--- config.mk ---
export PLATFORM = asap7
export DESIGN_NAME = bcd_xs3_codec
export DESIGN_NICKNAME = d
export VERILOG_FILES = /design/src/rtl/bcd_xs3_codec.sv
export SDC_FILE = /design/constraint.sdc
export NUM_CORES = 1
export LEC_CHECK = 0
export BUFFER_PORTS_ARGS = -buffer_cell BUFx2_ASAP7_75t_R
export CAP_MARGIN = 20
export CELL_PAD_IN_SITES_DETAIL_PLACEMENT = 1
export CELL_PAD_IN_SITES_GLOBAL_PLACEMENT = 1
export CORE_MARGIN = 1.2
export CORE_UTILIZATION = 30
export CORNER = BC
export CTS_BUF_LIST = BUFx4_ASAP7_75t_R
export CTS_CLUSTER_DIAMETER = 30
export DETAILED_ROUTE_END_ITERATION = 12
export PLACE_DENSITY_LB_ADDON = 0.1
export SLEW_MARGIN = 20
export SYNTH_ARGS = -nofsm -noshare
export SYNTH_HDL_FRONTEND = slang
export SYNTH_SLANG_ARGS = --single-unit
--- constraint.sdc ---
# times in ps, capacitances in fF
create_clock -name clk -period 500 [get_ports clk]
set_input_delay 125 -clock clk [delete_from_list [all_inputs] [get_ports clk]]
set_output_delay 125 -clock clk [all_outputs]
set_load 1 [all_outputs]
--- src/rtl/bcd_xs3_codec.sv ---
// ---------------------------------------------------------------------------
// bcd_xs3_codec
//   Converts a packed word of DIGITS 4-bit digits between BCD and Excess-3.
//   The conversion is serial: one digit per clock, digit 0 first.
//   It is controlled by a three-state FSM (IDLE -> CONV -> DONE).
//
//   MODE = 0 : BCD -> Excess-3.
//              Valid digits are 0..9 and the result is digit + 3.
//   MODE = 1 : Excess-3 -> BCD.
//              Valid digits are 3..12 and the result is digit - 3.
//   An invalid digit produces nibble 4'hF and sets its err_mask bit.
//
// Ports
//   clk       : system clock, all state on the rising edge
//   rst_n     : asynchronous active-low reset
//   in_valid  : in_data holds a word to convert
//   in_ready  : block can accept a word (high only in IDLE)
//   in_data   : packed input digits, digit 0 in bits [3:0]
//   out_valid : out_data / err_mask hold a finished result
//   out_ready : consumer takes the result
//   out_data  : converted word, same packing as in_data
//   err_mask  : bit i set = input digit i was invalid
//   busy      : high while converting (CONV state)
//
// Handshake
//   Both ports use valid/ready. A word is accepted on a rising edge where
//   in_valid & in_ready. A result is transferred on a rising edge where
//   out_valid & out_ready. While out_valid is high, out_data and err_mask
//   hold stable until the transfer edge. There is no bypass: a new word is
//   accepted no earlier than the edge after a transfer.
// ---------------------------------------------------------------------------
module bcd_xs3_codec #(
  parameter int DIGITS = 4,
  parameter int MODE   = 0
) (
  input  logic                  clk,
  input  logic                  rst_n,
  input  logic                  in_valid,
  output logic                  in_ready,
  input  logic [4*DIGITS-1:0]   in_data,
  output logic                  out_valid,
  input  logic                  out_ready,
  output logic [4*DIGITS-1:0]   out_data,
  output logic [DIGITS-1:0]     err_mask,
  output logic                  busy
);

  localparam int CW = $clog2(DIGITS) + 1;
  localparam int W  = 4 * DIGITS;

  typedef enum logic [1:0] {
    S_IDLE = 2'd0,
    S_CONV = 2'd1,
    S_DONE = 2'd2
  } state_t;

  state_t            state;
  logic [CW-1:0]     cnt;
  logic [W-1:0]      word_q;   // input word latched on accept
  logic [W-1:0]      res_q;    // partial result built during CONV
  logic [DIGITS-1:0] err_q;    // partial error mask built during CONV

  logic [3:0]        cur_digit;
  logic [3:0]        cur_res;
  logic              cur_err;
  logic [W-1:0]      res_next;
  logic [DIGITS-1:0] err_next;
  logic              last_digit;

  // Select the digit addressed by the counter.
  always_comb begin
    cur_digit = 4'h0;
    for (int i = 0; i < DIGITS; i++) begin
      if (cnt == CW'(i)) cur_digit = word_q[4*i +: 4];
    end
  end

  // Per-digit conversion. Each nibble is independent: no carry or borrow
  // passes between digits.
  always_comb begin
    cur_res = 4'hF;
    cur_err = 1'b1;
    if (MODE == 0) begin
      if (cur_digit <= 4'd9) begin
        cur_res = cur_digit + 4'd3;
        cur_err = 1'b0;
      end
    end else begin
      if ((cur_digit >= 4'd3) && (cur_digit <= 4'd12)) begin
        cur_res = cur_digit - 4'd3;
        cur_err = 1'b0;
      end
    end
  end

  // Merge the current nibble into the partial result. The merged value is
  // what gets published on the last digit, so out_data is updated exactly
  // once per word. No partial result ever reaches the outputs.
  always_comb begin
    res_next = res_q;
    err_next = err_q;
    for (int i = 0; i < DIGITS; i++) begin
      if (cnt == CW'(i)) begin
        res_next[4*i +: 4] = cur_res;
        err_next[i]        = cur_err;
      end
    end
  end

  assign last_digit = (cnt == CW'(DIGITS - 1));

  always_ff @(posedge clk or negedge rst_n) begin
    if (!rst_n) begin
      state     <= S_IDLE;
      cnt       <= '0;
      word_q    <= '0;
      res_q     <= '0;
      err_q     <= '0;
      out_data  <= '0;
      err_mask  <= '0;
      out_valid <= 1'b0;
    end else begin
      case (state)
        S_IDLE: begin
          if (in_valid) begin
            word_q   <= in_data;
            cnt      <= '0;
            res_q    <= '0;
            err_q    <= '0;
            err_mask <= '0;
            state    <= S_CONV;
          end
        end
        S_CONV: begin
          res_q <= res_next;
          err_q <= err_next;
          if (last_digit) begin
            out_data  <= res_next;
            err_mask  <= err_next;
            out_valid <= 1'b1;
            state     <= S_DONE;
          end else begin
            cnt <= cnt + CW'(1);
          end
        end
        S_DONE: begin
          if (out_ready) begin
            out_valid <= 1'b0;
            state     <= S_IDLE;
          end
        end
        default: begin
          out_valid <= 1'b0;
          state     <= S_IDLE;
        end
      endcase
    end
  end

  assign in_ready = (state == S_IDLE);
  assign busy     = (state == S_CONV);

endmodule

==> results of run 1 <==
logic make-up (layout without fill, tap and decap cells):
| logic type | Yosys count | after routing | synth area share (%) |
|---|---|---|---|
| and+or+nand+nor | 78 | 78 | 17.1 |
| AOI/OAI and AO/OA | 77 | 77 | 20.8 |
| buffers and inverters | 60 | 98 | 8.47 |
| DFF | 57 | 57 | 52.7 |
| xor gates and xnor gates | 2 | 2 | 0.783 |
| other | 1 | 57 | 0.107 |
registers in the layout, indices dropped and copies added, names as in the netlist:
| signal | cells |
|---|---|
| err_q | 3 |
| res_q | 12 |
| word_q | 16 |
| out_data | 16 |
| state | 2 |
| cnt | 3 |
| out_valid | 1 |
| err_mask | 4 |
final cells by class:
class                      instances  area, um^2  area share, %
clock inverter                     2       0.117          0.239
clock buffer                      12        1.22           2.51
multi-input combinational        157        15.9           32.6
sequential                        57        21.6           44.4
inverter                          41        1.81           3.71
timing repair buffer              43        3.15           6.47
tap                               84        2.45           5.03
tie                               57        2.49           5.12
path summary, 6_finish.rpt:
kind	startpoint	endpoint	slack (ps)	depth (start not counted)
worst max register to register	cnt[1]$_DFFE_PN0P_	out_data[14]$_DFFE_PN0P_	225	6
worst min register to register	err_mask[0]$_DFFE_PN0P_	err_mask[0]$_DFFE_PN0P_	38	1
min in group asynchronous	rst_n	out_valid$_DFFE_PN0P_	115	1
worst max-delay path	state[0]$_DFFE_PN0P_	busy	147	4
worst min-delay path	err_mask[0]$_DFFE_PN0P_	err_mask[0]$_DFFE_PN0P_	38	1
max in group asynchronous	rst_n	out_data[4]$_DFFE_PN0P_	344	1
cell usage after synthesis (4+ instances only):
cell,count
AND2x2,6
AO32x1,4
DFFASRHQNx1,57
AOI21x1,7
OA21x2,11
AND3x1,11
OR3x1,7
INVx1,40
AO21x1,26
BUFx2,14
NAND2x1,22
NOR2x1,21
OAI21x1,12
OAI22x1,11
per-stage QoR:
stage	hold slack, ps	instances	setup WS [ps]	power (W)
after global placement	37.9	439	202	0.000824
after floorplan	36.5	331	235	0.000769
after detailed placement	38.4	439	197	0.000829
after global routing	39.7	453	134	0.000981
after CTS	38.8	453	146	0.000947
final	38.4	453	147	0.000937
metal layers:
layer	GRT usage, %	wire (um)
M2	12.1	370
M3	10.5	396
M4	2.08	44
M5	2.57	30
M6	0	0
M7	0	0
power by group through the flow:
stage               Combinational [W]  Sequential, W  Clock (W)
finish                       0.000489       0.000330   0.000118
global route                 0.000518       0.000336   0.000127
CTS                          0.000495       0.000332   0.000120
detailed placement           0.000494       0.000335          0
global placement             0.000489       0.000335          0
floorplan                    0.000457       0.000312          0
==> metrics, run 1 <==
Hold Buf Count CTS 0; Seq/Total Area, Yosys 52.7%; Initial Utilization 31.1%; Hold WC Path Type reg -> reg; sequential power share 35.2%; peak fanout along the critical path 13; vias per inst 5.83; Post-Syn Area 41.0 um^2; ranking of synthesized cells by area DFFASRHQNx1 53%, AO21x1 5.5%, NAND2x1 4.7%; Arrival @ worst endpoint 228 ps; Crit path top cell by count INVx1; cell taking the most area after synthesis DFFASRHQNx1; Nets 386; IR drop worst, VDD 2.74 mV; final hold viol count 0; Die Area 198 um^2; fillers 791; synthesized flop and latch total 57; Worst EP required 375 ps; Max-Cap Viols 0; status completed; Worst setup SP type register; Cell Rows 42; global route total overflow 0; Core ar. 132 um^2; Synth warnings 1; CTS H-tree lvls 3; Clock Latency Late Sink 45 ps; CTS root buf BUFx4; unrepaired setup endpoints after global routing no; cell family with most CP delay buffers and inverters; leakage power 20.4 nW; fin crit share 70.6%; Critical Path Slowest Stage Cell DFFASRHQNx1; fin crit period 353 ps; vias in the first global route 2,587; crit-path max cell delay 51 ps; ANT cells 0; Mean Syn Cell Area 0.149 um^2; drt first pass iters 3; total CTS buffers 9; fmax 2830 MHz; Switching Fraction 42.8%; clock power share 12.5%; Comb pwr share 52.2%; crit path kind reg -> out; gr usage total 5.51%; most frequent cells in the layout 57 x DFFASRHQNx1, 57 x TIEHIx1, 42 x BUFx2; final antenna-violating net count 0; share of layout cells above drive strength 1 23.6%; Setup violations, final 0; Die H 14.1 um; P_int 0.000536 W; largest net degree at the start of global routing 58; Area growth syn-to-layout 18.9%; post-synthesis instance total 275; Rel. slew slack 36.3%; Worst-path clk slew 14 ps; first-pass GRT wire length 1340 um; Pwr Density 19,200 nW/um^2; critical path buffer and inverter count 3; postcts setup bufs 0; dpl cell area 47.4 um^2; fin. max-slew vios 0; WL final 842 um; prevailing post-synth register cell DFFASRHQNx1; I/O Buffers 42; post-layout instance area 48.7 um^2; clock skew 2.54 ps; ys async rst share 100%; Routed wire per std cell 1.86 um; worst path cell trace INVx1 -> NAND2x1 -> INVx1 -> BUFx2; fin util 37.0%; P_sw 0.000401 W; post-CTS sizing 0; RePlAce Congestion 0.550; vias 2,639; clk buf depth 2; DP HPWL 606 um; actual slew at the worst max-slew pin 204 ps; TNS Setup 0 ps; Die X 14.1 um; num ports 43; TritonCTS clock tree built; post-synth top area share 52.7%; Synth cell types 30; clk sinks 57; Residual DRC 0; CP endpoint kind output pin; Iter 0 DRT Violations 42
Power figures use the tool's default switching activity.
==> inputs of run 2 (changes only) <==
clock period = 300 ps   (was 500 ps; I/O delays follow)
==> run 2 against run 1 <==
  * Critical path type unchanged
  * Clock power grew 65%
  * Die area unchanged
  * Register-to-register slack got worse by 170 ps
==> metrics, run 2 (synthesis results as in run 1) <==
unrepaired setup endpoints after global routing no (unchanged); Crit path top cell by count INVx1 (unchanged); routed length on M2 367 um (was 370 um); share of layout cells above drive strength 1 24.6% (was 23.6%); Arrival @ worst endpoint 190 ps (was 228 ps); CTS H-tree lvls 3 (unchanged); fin. max-slew vios 0 (unchanged); TNS Setup 0 ps (unchanged); IR drop worst, VDD 4.98 mV (was 2.74 mV); critical path buffer and inverter count 3 (unchanged); CP endpoint kind output pin (unchanged); DP HPWL 636 um (was 606 um); Worst-path clk slew 14 ps (about the same); Cell Rows 42 (unchanged); worst path cell trace INVx1 -> NAND2x1 -> INVx1 -> BUFx2 (unchanged); largest net degree at the start of global routing 39 (was 58); fillers 822 (was 791); fin crit period 265 ps; Iter 0 DRT Violations 65 (was 42); Core ar. 132 um^2 (unchanged); Nets 391 (was 386); Die X 14.1 um (unchanged); Worst setup SP type register (unchanged); Area growth syn-to-layout 20.1% (was 18.9%); postcts setup bufs 0 (unchanged); Pwr Density 31,900 nW/um^2 (was 19,200 nW/um^2); actual slew at the worst max-slew pin 93.6 ps (was 204 ps); most frequent cells in the layout 57 x DFFASRHQNx1, 57 x TIEHIx1, 42 x BUFx2 (unchanged); crit path kind reg -> out (unchanged); sequential power share 34.3% (was 35.2%); drt first pass iters 3 (unchanged); final antenna-violating net count 0 (unchanged); leakage power 20.8 nW (was 20.4 nW); area of the multi-input gates 15.9 um^2 (unchanged); post-CTS sizing 0 (unchanged); Die Area 198 um^2 (unchanged); clock skew 2.31 ps (was 2.54 ps); ANT cells 0 (unchanged); first-pass GRT wire length 1330 um (was 1340 um); clk buf depth 2 (unchanged); peak fanout along the critical path 11 (was 13); Clock Latency Late Sink 45 ps (about the same); fmax 3770 MHz; top flop regs out_data (16), word_q (16), res_q (12) (unchanged); Residual DRC 0 (unchanged); gr usage total 5.57% (was 5.51%); Fin Hold WS 34.7 ps (was 38.4 ps); M4 wire len 50 um (was 44 um); num ports 43 (unchanged); Register Area 21.6 um^2 (unchanged); cell family with most CP delay buffers and inverters (unchanged); Initial Utilization 31.1% (unchanged); I/O Buffers 42 (unchanged); Comb pwr share 53.3% (was 52.2%); RePlAce Congestion 0.543 (was 0.550); total power 0.00157 W (was 0.000937 W); DR WL M3 389 um (was 396 um); Max-Cap Viols 0 (unchanged); global route total overflow 0 (unchanged); Die H 14.1 um (unchanged); P_int 0.000904 W (was 0.000536 W); vias 2,642 (was 2,639); clk sinks 57 (unchanged); WL final 842 um (unchanged); status completed (unchanged); TritonCTS clock tree built (unchanged); Setup violations, final 0 (unchanged); Switching Fraction 42.5% (was 42.8%); final hold viol count 0 (unchanged); total CTS buffers 9 (unchanged); Worst EP required 225 ps (was 375 ps); Routed wire per std cell 1.84 um (was 1.86 um); CTS root buf BUFx4 (unchanged); vias per inst 5.77 (was 5.83); fin crit share 88.5%; Critical Path Slowest Stage Cell DFFASRHQNx1 (unchanged); crit-path max cell delay 51 ps (about the same); clock power share 12.4% (was 12.5%); Rel. slew slack 70.8% (was 36.3%); Hold Buf Count CTS 0 (unchanged); P_sw 0.000668 W (was 0.000401 W); Hold WC Path Type in -> async (was reg -> reg); vias in the first global route 2,555 (was 2,587)
[run 2: area by class of cell]
cell class                      count  area share [%]
Clock buffer                       12            2.49
Sequential cell                    57            43.9
Multi-Input combinational cell    157            32.2
Timing Repair Buffer               48            7.41
Tap cell                           84            4.98
Tie cell                           57            5.07
Inverter                           41            3.67
Clock inverter                      2           0.237
[run 2: power by group through the flow]
stage               logic [W]  clock network, W  registers [W]
CTS                  0.000849          0.000201       0.000542
finish               0.000838          0.000195       0.000539
detailed placement   0.000848                 0       0.000548
floorplan            0.000762                 0       0.000519
global route         0.000887          0.000210       0.000549
global placement     0.000844                 0       0.000547
[run 2: per-layer routing]
layer | track usage (%) | share of wire (%) | vias to the layer above
M7 | 0 | 0 | -
M4 | 2.00 | 5.9 | 30
M1 | - | - | 1037
M6 | 0 | 0 | 0
M2 | 12.4 | 44 | 1483
M3 | 10.2 | 46 | 92
M5 | 2.91 | 4.0 | 0
[run 2: final timing paths]
| kind | from | to | slack, ps | cells after the start |
|---|---|---|---|---|
| min | rst_n | out_valid$_DFFE_PN0P_ | 35 | 1 |
| min in group clk | out_data[10]$_DFFE_PN0P_ | out_data[10]$_DFFE_PN0P_ | 38 | 1 |
| max | state[0]$_DFFE_PN0P_ | busy | 35 | 4 |
| max reg2reg | cnt[1]$_DFFE_PN0P_ | res_q[8]$_DFFE_PN0P_ | 59 | 7 |
| min reg2reg | out_data[10]$_DFFE_PN0P_ | out_data[10]$_DFFE_PN0P_ | 38 | 1 |
| max in group asynchronous | rst_n | res_q[3]$_DFFE_PN0P_ | 191 | 2 |
[run 2: worst register-to-register path, stage delays in order (launching register included)]
cell and delay (ps):
DFFASRHQNx1 68, BUFx3 34, OR3x1 27, OAI21x1 7, OA31x2 28, OAI21x1 25, AO221x1 32, OAI21x1 6
[run 2: stage by stage]
| step | setup slack [ps] | utilization (%) | area, um^2 | std cells |
|---|---|---|---|---|
| 5_1_grt | 19.7 | 37.4 | 49.2 | 458 |
| 2_1_floorplan | 85.0 | - | 43.4 | 331 |
| 4_1_cts | 30.5 | 37.4 | 49.2 | 458 |
| 3_5_place_dp | 63.1 | 36.4 | 47.9 | 444 |
| 6_report | 34.5 | 37.4 | 49.2 | 458 |
| 3_3_place_gp | 65.3 | 36.4 | 47.9 | 444 |
